--- src/rtl/mem_port.sv ---
// mem_port: turns one-cycle fetch/load/store strobes into a single valid/ready bus
// transaction, with byte-lane steering, sign/zero extension and misalignment traps.
module mem_port #(
    parameter int ADDR_W  = 32,
    parameter int TIMEOUT = 0
) (
    input  logic              clk,
    input  logic              rst,
    input  logic              rden,
    input  logic              wren,
    input  logic [ADDR_W-1:0] addr,
    input  logic [31:0]       wdata,
    input  logic [2:0]        funct3,
    output logic [31:0]       rdata,
    output logic              done,
    output logic              err,
    output logic              req_valid,
    input  logic              req_ready,
    output logic              req_we,
    output logic [ADDR_W-1:0] req_addr,
    output logic [31:0]       req_wdata,
    output logic [3:0]        req_be,
    input  logic              rsp_valid,
    input  logic [31:0]       rsp_data
);
    typedef enum logic [1:0] {IDLE, REQ, WAIT_RSP, FIN} state_t;

    localparam int CNT_W   = (TIMEOUT > 1) ? $clog2(TIMEOUT) : 1;
    localparam int TO_LAST = (TIMEOUT > 0) ? TIMEOUT - 1 : 0;

    state_t           state, state_nxt;
    logic [CNT_W-1:0] cnt;
    logic [1:0]       lane_q;
    logic [2:0]       f3_q;
    logic             strobe, f3_ok, misalign, bad, to_hit;
    logic [3:0]       be_c;
    logic [31:0]      wdata_rep, rd_ext;
    logic [7:0]       lane_b;
    logic [15:0]      lane_h;

    assign strobe    = rden | wren;
    assign to_hit    = (TIMEOUT > 0) && (cnt == CNT_W'(TO_LAST));
    assign req_valid = (state == REQ);
    assign done      = (state == FIN);

    // Request-side decode of the live strobe inputs
    always_comb begin
        f3_ok = 1'b0;
        case (funct3)
            3'b000, 3'b001, 3'b010, 3'b100, 3'b101: f3_ok = 1'b1;
            default: f3_ok = 1'b0;
        endcase
        misalign = ((funct3[1:0] == 2'b01) && addr[0]) ||
                   ((funct3[1:0] == 2'b10) && (addr[1:0] != 2'b00));
        bad = !f3_ok || misalign;
        case (funct3[1:0])
            2'b00: begin
                be_c      = 4'b0001 << addr[1:0];
                wdata_rep = {4{wdata[7:0]}};
            end
            2'b01: begin
                be_c      = addr[1] ? 4'b1100 : 4'b0011;
                wdata_rep = {2{wdata[15:0]}};
            end
            default: begin
                be_c      = 4'b1111;
                wdata_rep = wdata;
            end
        endcase
    end

    // Response lane select and extension, driven by the latched request
    always_comb begin
        lane_b = rsp_data[{lane_q, 3'b000} +: 8];
        lane_h = lane_q[1] ? rsp_data[31:16] : rsp_data[15:0];
        case (f3_q)
            3'b000:  rd_ext = {{24{lane_b[7]}}, lane_b};
            3'b001:  rd_ext = {{16{lane_h[15]}}, lane_h};
            3'b100:  rd_ext = {24'd0, lane_b};
            3'b101:  rd_ext = {16'd0, lane_h};
            default: rd_ext = rsp_data;
        endcase
    end

    always_comb begin
        state_nxt = state;
        case (state)
            IDLE: begin
                if (strobe) state_nxt = bad ? FIN : REQ;
            end
            REQ: begin
                if (req_ready)   state_nxt = req_we ? FIN : WAIT_RSP;
                else if (to_hit) state_nxt = FIN;
            end
            WAIT_RSP: begin
                if (rsp_valid || to_hit) state_nxt = FIN;
            end
            FIN:     state_nxt = IDLE;
            default: state_nxt = IDLE;
        endcase
    end

    always_ff @(posedge clk) begin
        if (rst) state <= IDLE;
        else     state <= state_nxt;
    end

    // Stall counter restarts on every state change so REQ and WAIT_RSP each get a full budget
    always_ff @(posedge clk) begin
        if (rst)                                  cnt <= '0;
        else if (state_nxt != state)              cnt <= '0;
        else if (state == REQ || state == WAIT_RSP) cnt <= cnt + 1'b1;
    end

    always_ff @(posedge clk) begin
        if (rst) begin
            rdata     <= '0;
            err       <= 1'b0;
            req_we    <= 1'b0;
            req_addr  <= '0;
            req_wdata <= '0;
            req_be    <= '0;
            lane_q    <= '0;
            f3_q      <= '0;
        end else begin
            case (state)
                IDLE: begin
                    if (strobe) begin
                        // wren wins when both strobes arrive together
                        req_we    <= wren;
                        req_addr  <= {addr[ADDR_W-1:2], 2'b00};
                        req_wdata <= wdata_rep;
                        req_be    <= wren ? be_c : 4'b1111;
                        lane_q    <= addr[1:0];
                        f3_q      <= funct3;
                        rdata     <= '0;
                        err       <= bad;
                    end
                end
                REQ: begin
                    if (!req_ready && to_hit) err <= 1'b1;
                end
                WAIT_RSP: begin
                    if (rsp_valid)   rdata <= rd_ext;
                    else if (to_hit) err   <= 1'b1;
                end
                default: ;
            endcase
        end
    end
endmodule

--- config.mk ---
export PLATFORM = asap7
export DESIGN_NAME = mem_port
export DESIGN_NICKNAME = d
export VERILOG_FILES = /design/src/rtl/mem_port.sv
export SDC_FILE = /design/constraint.sdc
export NUM_CORES = 1
export LEC_CHECK = 0
export BUFFER_PORTS_ARGS = -buffer_cell BUFx2_ASAP7_75t_R
export CAP_MARGIN = 20
export CORE_MARGIN = 1.2
export CORE_UTILIZATION = 25
export CORNER = TC
export CTS_CLUSTER_SIZE = 30
export DETAILED_ROUTE_END_ITERATION = 10
export GPL_TIMING_DRIVEN = 0
export PLACE_DENSITY_LB_ADDON = 0.15
export SETUP_SLACK_MARGIN = 10.0
export SKIP_CTS_REPAIR_TIMING = 1
export SLEW_MARGIN = 15
export SYNTH_ARGS = -nofsm -noshare
export SYNTH_HDL_FRONTEND = slang
export SYNTH_SLANG_ARGS = --single-unit
--- constraint.sdc ---
# times in ps, capacitances in fF
create_clock -name clk -period 390 [get_ports clk]
set_clock_uncertainty 20 [all_clocks]
set_input_delay 39 -clock clk [delete_from_list [all_inputs] [get_ports clk]]
set_output_delay 39 -clock clk [all_outputs]
set_load 5 [all_outputs]
=== Word level (Yosys, flattened, before mapping) ===
Index checks and enable logic that the tools add are counted.

* Reduce and logical (&&, ||, !) cells: 15
* Bitwise gates (word level): 1
* Equality and inequality tests: 15
* Shift operators: 2
* Muxes and demuxes: 16

{| class="wikitable"
|+ Operator list
! kind !! number
|-
| case mux 32 bit (2 select lines) || 2
|-
| case mux 32 bit (4 select lines) || 1
|-
| 2-to-1 mux 32 bit || 2
|-
| indexed part select 32 x 6 -> 8 bit || 1
|-
| 2-to-1 mux 16 bit || 1
|-
| equality test 3 bit (second input constant) || 4
|-
| 2-to-1 mux 2 bit || 4
|-
| 2-to-1 mux 4 bit || 2
|-
| case mux 2 bit (4 select lines) || 1
|-
| case mux 4 bit (2 select lines) || 1
|-
| equality test 2 bit (second input constant) || 3
|-
| equality test 3 x 1 -> 1 bit (second input constant) || 2
|-
| logical NOT 3 bit || 2
|-
| AND reduction 3 bit || 2
|-
| OR reduction 5 bit || 1
|-
| equality test 2 x 1 -> 1 bit (second input constant) || 2
|-
| logical NOT 2 bit || 2
|-
| inequality test 2 bit (second input constant) || 2
|-
| nonzero test 2 bit || 2
|-
| left shift 1 x 2 -> 4 bit (first input constant) || 1
|-
| equality test 3 x 2 -> 1 bit (second input constant) || 1
|-
| logical AND 1 bit || 2
|-
| logical OR 1 bit || 2
|-
| 2-to-1 mux 1 bit || 2
|-
| other kinds (4) || 4
|}

* Input bits: 105
* Output and inout bits: 104
* Flip-flop bits (word level): 107
* Word-level logic and storage cells: 58

=== Longest topological paths before layout ===
Gate-level depths: netlist of the first run.

* Word-level depth: 8
* Mapped depth: 8

=== Worst setup path after synthesis of the first run ===
OpenSTA, ideal clock, no wires.

* Path kind: register to register
* Start point: register state[1]
* End point: register rdata[0]
* Arrival: 251.5 ps
* Buffers on the path: 3
* Slack: 97.3 ps
* Period minus slack after synthesis: 292.7 ps
* Stages on the path, launching flop included: 8
* Setup time: 21.2 ps
* Cell sequence: DFFHQNx1 -> AND2x2 -> OA21x2 -> BUFx3 -> BUFx2 -> OR3x1 -> BUFx2 -> OAI21x1

* Word-level cells in the longest chain between the ends: 3
* Elaborated cells on any way between the ends: 7
* Those cells by class: eq/ne (3); mux (1); reduce/logical (3)

{| class="wikitable"
|+ Ends and longest elaborated chain
! item !! line !! source
|-
| start, declared || 31 || <nowiki>state_t state, state_nxt;</nowiki>
|-
| start signal, assigned || 105 || <nowiki>else state <= state_nxt;</nowiki>
|-
| equality test 2 bit or logical NOT 2 bit (tied branches) || 126 || <nowiki>case (state)</nowiki>
|-
| inequality test 2 bit (no line) or nonzero test 2 bit (tied branches) || - ||
|-
| AND reduction 3 bit (no line) || - ||
|-
| end signal, assigned || 144 || <nowiki>if (rsp_valid) rdata <= rd_ext;</nowiki>
|-
| end, declared || 14 || <nowiki>output logic [31:0] rdata,</nowiki>
|}

Several ways; a longest one is shown, not always the timed one.
A chain may end at the register's enable or synchronous reset.

=== Worst setup path after layout of the first run ===
* Start point: register state[1]
* End point: register req_be[1]

* Word-level cells in the longest chain between the ends: 2

{| class="wikitable"
|+ Ends and longest elaborated chain
! item !! line !! source
|-
| logical NOT 2 bit || 126 ||
|-
| AND reduction 2 bit (no line) || - ||
|-
| end signal, assigned || 133 || <nowiki>req_be <= wren ? be_c : 4'b1111;</nowiki>
|-
| end, declared || 22 || <nowiki>output logic [3:0] req_be,</nowiki>
|}

No other way between the ends.

==> results of run 1 <==
==> critical path, delay by kind of cell (launching register included) <==
kind,cells,cell delay (ps)
buf+inv,3,103
compound gates,2,81
flops,1,78
simple gates,2,51
==> metrics by stage <==
step / instance area [sq um] / hold slack, ps
floorplan: 76.9 / 28.4
global placement: 95.6 / 31.7
detailed placement: 95.6 / 31.9
CTS: 98.6 / -24.2
global route: 107 / 0.173
finish: 107 / 1.25
==> kinds of logic after synthesis <==
group	count (synthesis)	share of synthesized area, %
compound gates	197	30.6
other cells	1	0.0569
buf+inv	183	12.7
flops	107	40.6
simple gates	140	16.0
==> final timing paths <==
check	from	to	slack (ps)	cells after the start
hold / removal	rsp_data[1]	rdata[1]$_SDFFE_PP0P_	1	5
hold reg to reg	rdata[3]$_SDFFE_PP0P_	rdata[3]$_SDFFE_PP0P_	30	1
setup reg to reg	state[1]$_SDFFE_PP0P_	req_be[1]$_SDFFE_PP0P_	43	7
setup / recovery	state[1]$_SDFFE_PP0P_	req_be[1]$_SDFFE_PP0P_	43	7
==> cell type report <==
class	instances	area, sq um
Clock inverter	4	0.700
Fill cell	1576	195
Multi-Input combinational cell	337	35.9
Clock buffer	12	2.23
Timing Repair Buffer	319	23.3
Inverter	135	5.93
Buffer	48	3.81
Tap cell	128	3.73
Sequential cell	107	31.2
Tie cell	2	0.0875
==> synthesized netlist by cell type (all sizes together) (2+ instances only) <==
cell and count:
AOI221 16, AO21 34, AO221 15, DFFHQN 107, AND3 6, AOI21 2, OAI21 9, NAND2 23
OA21 29, NOR2 11, INV 135, AO32 19, OR2 49, OR3 28, BUF 48, OA211 70
AND2 22
==> sequential cells by signal (all words and copies together) (netlist names) <==
| name | count |
|---|---|
| rdata | 32 |
| req_wdata | 32 |
| req_addr | 30 |
| req_be | 4 |
| f3_q | 3 |
| lane_q | 2 |
| state | 2 |
| err | 1 |
| req_we | 1 |
==> power by group through the flow <==
stage,combinational (mW),sequential (mW),clock [mW]
3_3_place_gp,0.397,0.422,0
6_report,0.412,0.407,0.254
4_1_cts,0.397,0.407,0.259
5_1_grt,0.434,0.409,0.268
3_5_place_dp,0.396,0.422,0
2_1_floorplan,0.295,0.420,0
==> cells in the final DEF, fill, tap and decap left out, types with 9 or more instances in the layout <==
cell type and instances:
OA211x2 70, BUFx4 9, AO32x1 19, BUFx2 360
OR3x1 28, AO21x1 34, INVx1 133, AND2x2 21
NOR2x1 11, AOI221x1 16, AO221x1 15, NAND2x1 23
OR2x2 49, OA21x2 29, DFFHQNx1 107, OAI21x1 9
==> per-layer routing <==
metal  track usage, %  vias to the layer above
M7                  0                        -
M1                  -                     2771
M3               12.1                      386
M5               2.60                        0
M6                  0                        0
M2               15.8                     3581
M4               4.29                      118
==> flow_summary.toml, run 1 <==
[floorplan]
core_area_sq_um = 301
row_count = 64
fp.dieH_um = 19.9
pin_count = 209
die_x_um = 19.9
start_util_pct = 25.5
die_area_sq_um = 397

[routing]
dr_wl_m4_um = 254
highest_layer = "M5"
drc = 0
via_per_inst = 6.28
routedWlPerCell_um = 2.21
m3_length_um = 1030
drt_iter0_markers = 147
drt_wl_total_um = 2410
vias = 6856
antenna_left = 0
m2Wirelength_um = 1020
first_pass_iters = 4

[critical_path]
crit_top_cell = "BUFx2"
crit_slowest_cell = "DFFHQNx1"
cp_cell_sequence = "AND2x2 -> OAI21x1 -> BUFx3 -> BUFx2 -> AO32x1 -> NOR2x1 -> BUFx2"
cp-end-kind = "register"
path_class = "register to register"
max_stage_delay_ps = 78
worstSetupStartpointType = "register"
crit_required_ps = 429
arrival_ps = 386
path_max_fanout = 10

[sta]
period_share_pct = 89.0
rsz0062_at_grt = "false"
setup-violations-final = 0
slew_headroom_pct = 73.6
layout_setup_ws_ps = 42.9
timing.fmax_mhz = 2880
worst_pin_slew_ps = 84.6
drv_slew = 0
min_period_ps = 347
hold_viol_final = 0
setup_tns_ps = 0

[min_path]
hold_path_class = "primary input to register"

[place]
gp_congestion = 0.535
dp_hpwl_um = 1870
io_buffers = 206
dpl_worst_slack_ps = 59.2
placed_cells = 963

[synth]
synth_seq_area_share_pct = 40.6
ys_ff_latch = 107
syn_avg_cell_area_sq_um = 0.122
synth-async-reset-ratio_pct = 0
ys_top_cells_by_area = "DFFHQNx1, OA211x2, INVx1, OR2x2, AOI221x1"
ys.warnings.count = 1
syn_area_sq_um = 76.8
ys_types = 27
yosysTopAreaCell = "DFFHQNx1"
synthCells = 628
synth_top_area_share_pct = 40.6
ys.flop_type = "DFFHQNx1"

[finish]
fin_nets = 1064
stdcell_count = 1092
final_core_util_pct = 35.4
drive_above_1_share_pct = 57.7
area_delta_synth_final_pct = 39.0
antenna_cells = 0

[pwr]
vdd_drop_max_mv = 1.84
comb_power_share_pct = 38.4
p_clk_share_pct = 23.7
p_leak_nw = 94.3
seq_power_share_pct = 37.9
p_sw_mw = 0.375
swShare_pct = 34.9
internal-power_mw = 0.699
cellPowerDensity_nw_per_um2 = 10100
total_power_mw = 1.07

[clock_network]
clk_path_buf_depth = 2
cts_tree = "done"
clockRootBuffer = "BUFx4"
numCtsBuffers = 9
htree_levels = 3
clkLatencyLatePin_ps = 69
cts_sinks = 107
clkTransAtPathRegs_ps = 36

[global_route]
grt_use_total_pct = 7.04
grt-ovfl-total = 0
grt_max_degree = 20
grt_pass1_wl_um = 3400
grt_pass1_vias = 6067

[run]
cap_violations = 0

[run_status]
status = "finished, final reports clean"
Power figures use the tool's default switching activity.
==> inputs of run 2 (changes only) <==
ABC_CLOCK_PERIOD_IN_PS = 390   (was unset)
CELL_PAD_IN_SITES_DETAIL_PLACEMENT = 2   (was unset)
CELL_PAD_IN_SITES_GLOBAL_PLACEMENT = 2   (was unset)
MAX_ROUTING_LAYER = M5   (was unset)
==> run 2 against run 1 <==
Compared with the run above: final area shrank 0.72%; power shrank 5.6%; cell count grew 0.18%; sequential share of layout area grew 0.21 points; first-iteration DRC count shrank 39%; non-clock buffer count grew 2; clock power shrank 25%; worst hold slack gained 4.3 ps; flip-flop and latch count is the same; global-route usage grew 2.8 points; critical path depth grew 1; critical path type unchanged; largest power group unchanged; highest routed layer unchanged.
==> flow_summary.toml, run 2 (synthesized netlist as in run 1, its figures left out) <==
[finish]
final_common_cell = "BUFx2"
stdcell_count = 1094
area_delta_synth_final_pct = 38.0
antenna_cells = 0
fillers = 1918
drive_above_1_share_pct = 57.8
final_cell_mix = "BUFx2, INVx1, DFFHQNx1"
fin_nets = 1066
largestRegisters = "rdata: 32 flops, req_wdata: 32 flops, req_addr: 30 flops"

[floorplan]
core_area_sq_um = 301
fp.dieH_um = 19.9
row_count = 64
die_area_sq_um = 397
start_util_pct = 25.5
die_x_um = 19.9
pin_count = 209

[run]
cap_violations = 0

[sta]
setup-violations-final = 0
whs_ps = 5.55
layout_setup_ws_ps = 53.7
period_share_pct = 86.2
timing.fmax_mhz = 2970
hold_viol_final = 0
drv_slew = 0
rsz0062_at_grt = "false"
slew_headroom_pct = 76.0
min_period_ps = 336
worst_pin_slew_ps = 76.9
setup_tns_ps = 0

[min_path]
min-delay-start = "wdata[31]"
hold_path_class = "primary input to register"

[clock_network]
clkLatencyLatePin_ps = 70
clockRootBuffer = "BUFx4"
numCtsBuffers = 9
clkTransAtPathRegs_ps = 34
clk_path_buf_depth = 2
cts_sinks = 107
cts_tree = "done"
htree_levels = 3

[critical_path]
endpoint = "rdata[2]$_SDFFE_PP0P_"
path_class = "register to register"
crit_required_ps = 431
crit_slowest_cell = "DFFHQNx1"
crit_start = "state[1]$_SDFFE_PP0P_"
crit_top_cell = "BUFx2"
r2r-end = "rdata[2]$_SDFFE_PP0P_"
reg2reg_from = "state[1]$_SDFFE_PP0P_"
path_max_fanout = 10
max_stage_delay_ps = 77
cp-end-kind = "register"
arrival_ps = 377
rrSetupSlack_ps = 54
cp_cell_sequence = "AND2x2 -> OA21x2 -> BUFx3 -> BUFx2 -> OR3x1 -> BUFx2 -> OAI21x1 -> BUFx2"
worst-r2r-cell-count = 8
worstSetupStartpointType = "register"

[global_route]
grt_pass1_vias = 6745
grt-ovfl-total = 0
grt_pass1_wl_um = 3670
grt_max_degree = 20
grt_use_total_pct = 9.82

[routing]
drt_wl_total_um = 2630
vias = 7090
drc = 0
routedWlPerCell_um = 2.40
dr_wl_m4_um = 230
drt_iter0_markers = 90
antenna_left = 0
highest_layer = "M5"
m2Wirelength_um = 1060
first_pass_iters = 4
m3_length_um = 1180
via_per_inst = 6.48

[pwr]
p_leak_nw = 92.7
cellPowerDensity_nw_per_um2 = 9560
vdd_drop_max_mv = 1.49

[place]
placed_cells = 963
dp_hpwl_um = 2030
dpl_worst_slack_ps = 57.1
gp_congestion = 0.656
io_buffers = 206

[run_status]
status = "finished, final reports clean"
[run 2: cell count changes in the layout (fill, tap and decap cells not counted), sizes merged]
cell	before	now
INV	138	140
[run 2: metrics by stage]
stage / total power, mW / area, sq um / utilization [%]
5_1_grt: 1.05 / 106 / 35.2
3_5_place_dp: 0.822 / 95.6 / 31.7
3_3_place_gp: 0.818 / 95.6 / 31.7
2_1_floorplan: 0.715 / 76.9 / -
4_1_cts: 1.01 / 97.6 / 32.4
6_report: 1.01 / 106 / 35.2
[run 2: where the power goes]
group          internal [mW]  total, mW  leakage [nW]  switching [mW]
clock                 0.0639      0.191          2.25           0.127
sequential             0.389      0.407          24.0          0.0184
combinational          0.184      0.416          66.4           0.232
total                  0.637       1.01          92.7           0.377
[run 2: routing by layer]
metal,GRT usage (%),vias up
M7,-,-
M6,-,0
M5,3.13,0
M4,3.65,126
M3,14.2,394
M2,16.1,3795
M1,-,2775
[run 2: how the worst min path moves through the flow]
stage,cells past startpoint,slack [ps],to
2_1_floorplan,2,28,req_we$_SDFFE_PP0P_
3_3_place_gp,1,31,rdata[2]$_SDFFE_PP0P_
3_5_place_dp,1,32,rdata[2]$_SDFFE_PP0P_
4_1_cts,2,-24,f3_q[2]$_SDFFE_PP0P_
5_1_grt,3,0.7,req_wdata[31]$_SDFFE_PP0P_
6_report,3,6,req_wdata[31]$_SDFFE_PP0P_
[run 2: worst max-delay path: cells and delay by family (launching register included)]
family | cells | cell delay (ps)
flops | 1 | 77
simple gates | 2 | 75
buf+inv | 4 | 113
compound gates | 2 | 38
[run 2: area by class of cell]
type	count	area, sq um	share of cell area, %
flip-flops and latches	107	31.2	29.4
multi-input cells	337	35.9	33.8
clock inverters	6	0.889	0.839
clock buffers	10	1.12	1.06
repair buffers	321	23.4	22.1
inverters	135	5.93	5.60
plain buffers	48	3.81	3.59
well taps	128	3.73	3.52
tie cells	2	0.0875	0.0825
==> inputs of run 3 (changes only) <==
CORE_UTILIZATION = 27   (was 25)
==> run 3 against run 2 <==
Compared with the run above: power increased by 0.52%; clock power up 5%; critical path depth is 1 higher; first-iteration DRC count up 20%; final area fell by 1.6%; worst setup slack gained 1.1 ps; sequential share of layout area up 0.48 points; highest routed layer unchanged.
==> flow_summary.toml, run 3 (synthesized netlist as in run 1, its figures left out) <==
[clock_network]
clkTransAtPathRegs_ps = 33
cts_tree = "done"
clkLatencyLatePin_ps = 68
cts_sinks = 107
clk_path_buf_depth = 2
numCtsBuffers = 9
clockRootBuffer = "BUFx4"
htree_levels = 3

[finish]
drive_above_1_share_pct = 56.7
largestRegisters = "rdata: 32 flops, req_wdata: 32 flops, req_addr: 30 flops"
final_common_cell = "BUFx2"
antenna_cells = 0
final_cell_mix = "BUFx2, INVx1, DFFHQNx1"
fin_nets = 1043
stdcell_area_sq_um = 104
fillers = 1801
area_delta_synth_final_pct = 35.8

[run]
cap_violations = 0

[place]
dpl_worst_slack_ps = 57.9
io_buffers = 206
dp_hpwl_um = 2010
placed_cell_area_sq_um = 95.5
gp_congestion = 0.626

[sta]
hold_viol_final = 0
drv_slew = 0
setup-violations-final = 0
slew_headroom_pct = 75.0
timing.fmax_mhz = 2980
layout_setup_ws_ps = 54.8
period_share_pct = 86.0
worst_pin_slew_ps = 80.2
min_period_ps = 335
rsz0062_at_grt = "false"
setup_tns_ps = 0

[critical_path]
path_max_fanout = 10
arrival_ps = 382
cp-end-kind = "register"
worstSetupStartpointType = "register"
crit_required_ps = 437
path_class = "register to register"

[global_route]
grt_max_degree = 19
grt_use_total_pct = 10.3
grt_pass1_vias = 6789
grt_pass1_wl_um = 3620
grt-ovfl-total = 0

[run_status]
status = "finished, final reports clean"

[routing]
vias = 6991
first_pass_iters = 4
via_per_inst = 6.56
routedWlPerCell_um = 2.40
antenna_left = 0
drc = 0
drt_wl_total_um = 2560
drt_iter0_markers = 108

[min_path]
hold_path_class = "primary input to register"

[pwr]
cellPowerDensity_nw_per_um2 = 9770
p_leak_nw = 91.1
vdd_drop_max_mv = 1.80
total_power_mw = 1.02

[floorplan]
fp.dieH_um = 19.3
die_area_sq_um = 371
core_area_sq_um = 277
die_x_um = 19.3
start_util_pct = 27.8
pin_count = 209
row_count = 61
[run 3: cell type report]
cell class | count | area, sq um | share of cell area, %
multi-input cells | 337 | 35.9 | 34.4
flip-flops and latches | 107 | 31.2 | 29.9
repair buffers | 298 | 21.7 | 20.8
inverters | 135 | 5.93 | 5.69
plain buffers | 48 | 3.81 | 3.65
well taps | 122 | 3.56 | 3.41
clock buffers | 11 | 1.47 | 1.41
clock inverters | 5 | 0.700 | 0.671
tie cells | 2 | 0.0875 | 0.0838
[run 3: through the flow]
stage                     util, %  hold slack, ps  std cells
after floorplan                 -            28.4        629
after global placement       34.5            31.4        957
after detailed placement     34.5            31.8        957
after CTS                    35.3           -21.7        973
after global routing         37.7           0.328       1065
final                        37.7            1.80       1065
[run 3: path summary, 6_finish.rpt]
path,startpoint,end,slack (ps),depth (start not counted)
max,lane_q[0]$_SDFFE_PP0P_,rdata[20]$_SDFFE_PP0P_,55,9
min,rst,rdata[31]$_SDFFE_PP0P_,2,3
max reg2reg,lane_q[0]$_SDFFE_PP0P_,rdata[20]$_SDFFE_PP0P_,55,9
min reg2reg,rdata[4]$_SDFFE_PP0P_,rdata[4]$_SDFFE_PP0P_,30,1
[run 3: metal layers]
| layer | GRT usage [%] | routed length [um] | up-vias |
|---|---|---|---|
| M1 | - | - | 2729 |
| M2 | 16.5 | 1030 | 3752 |
| M3 | 15.0 | 1160 | 388 |
| M4 | 3.82 | 218 | 122 |
| M5 | 3.53 | 149 | 0 |
| M6 | - | 0 | 0 |
| M7 | - | 0 | - |
[run 3: power breakdown]
part | switching [mW] | internal [mW] | leakage [nW]
Sequential | 0.0186 | 0.389 | 24.0
Combinational | 0.230 | 0.181 | 64.6
Clock | 0.120 | 0.0801 | 2.53
Total | 0.369 | 0.650 | 91.1
[run 3: critical path: stages, from the launching register on]
cell      delay, ps
DFFHQNx1         70
INVx2            14
BUFx6f           23
AO21x1           25
AO32x1           33
BUFx6f           23
AOI21x1          42
BUFx6f           36
AOI221x1         17
BUFx2            26
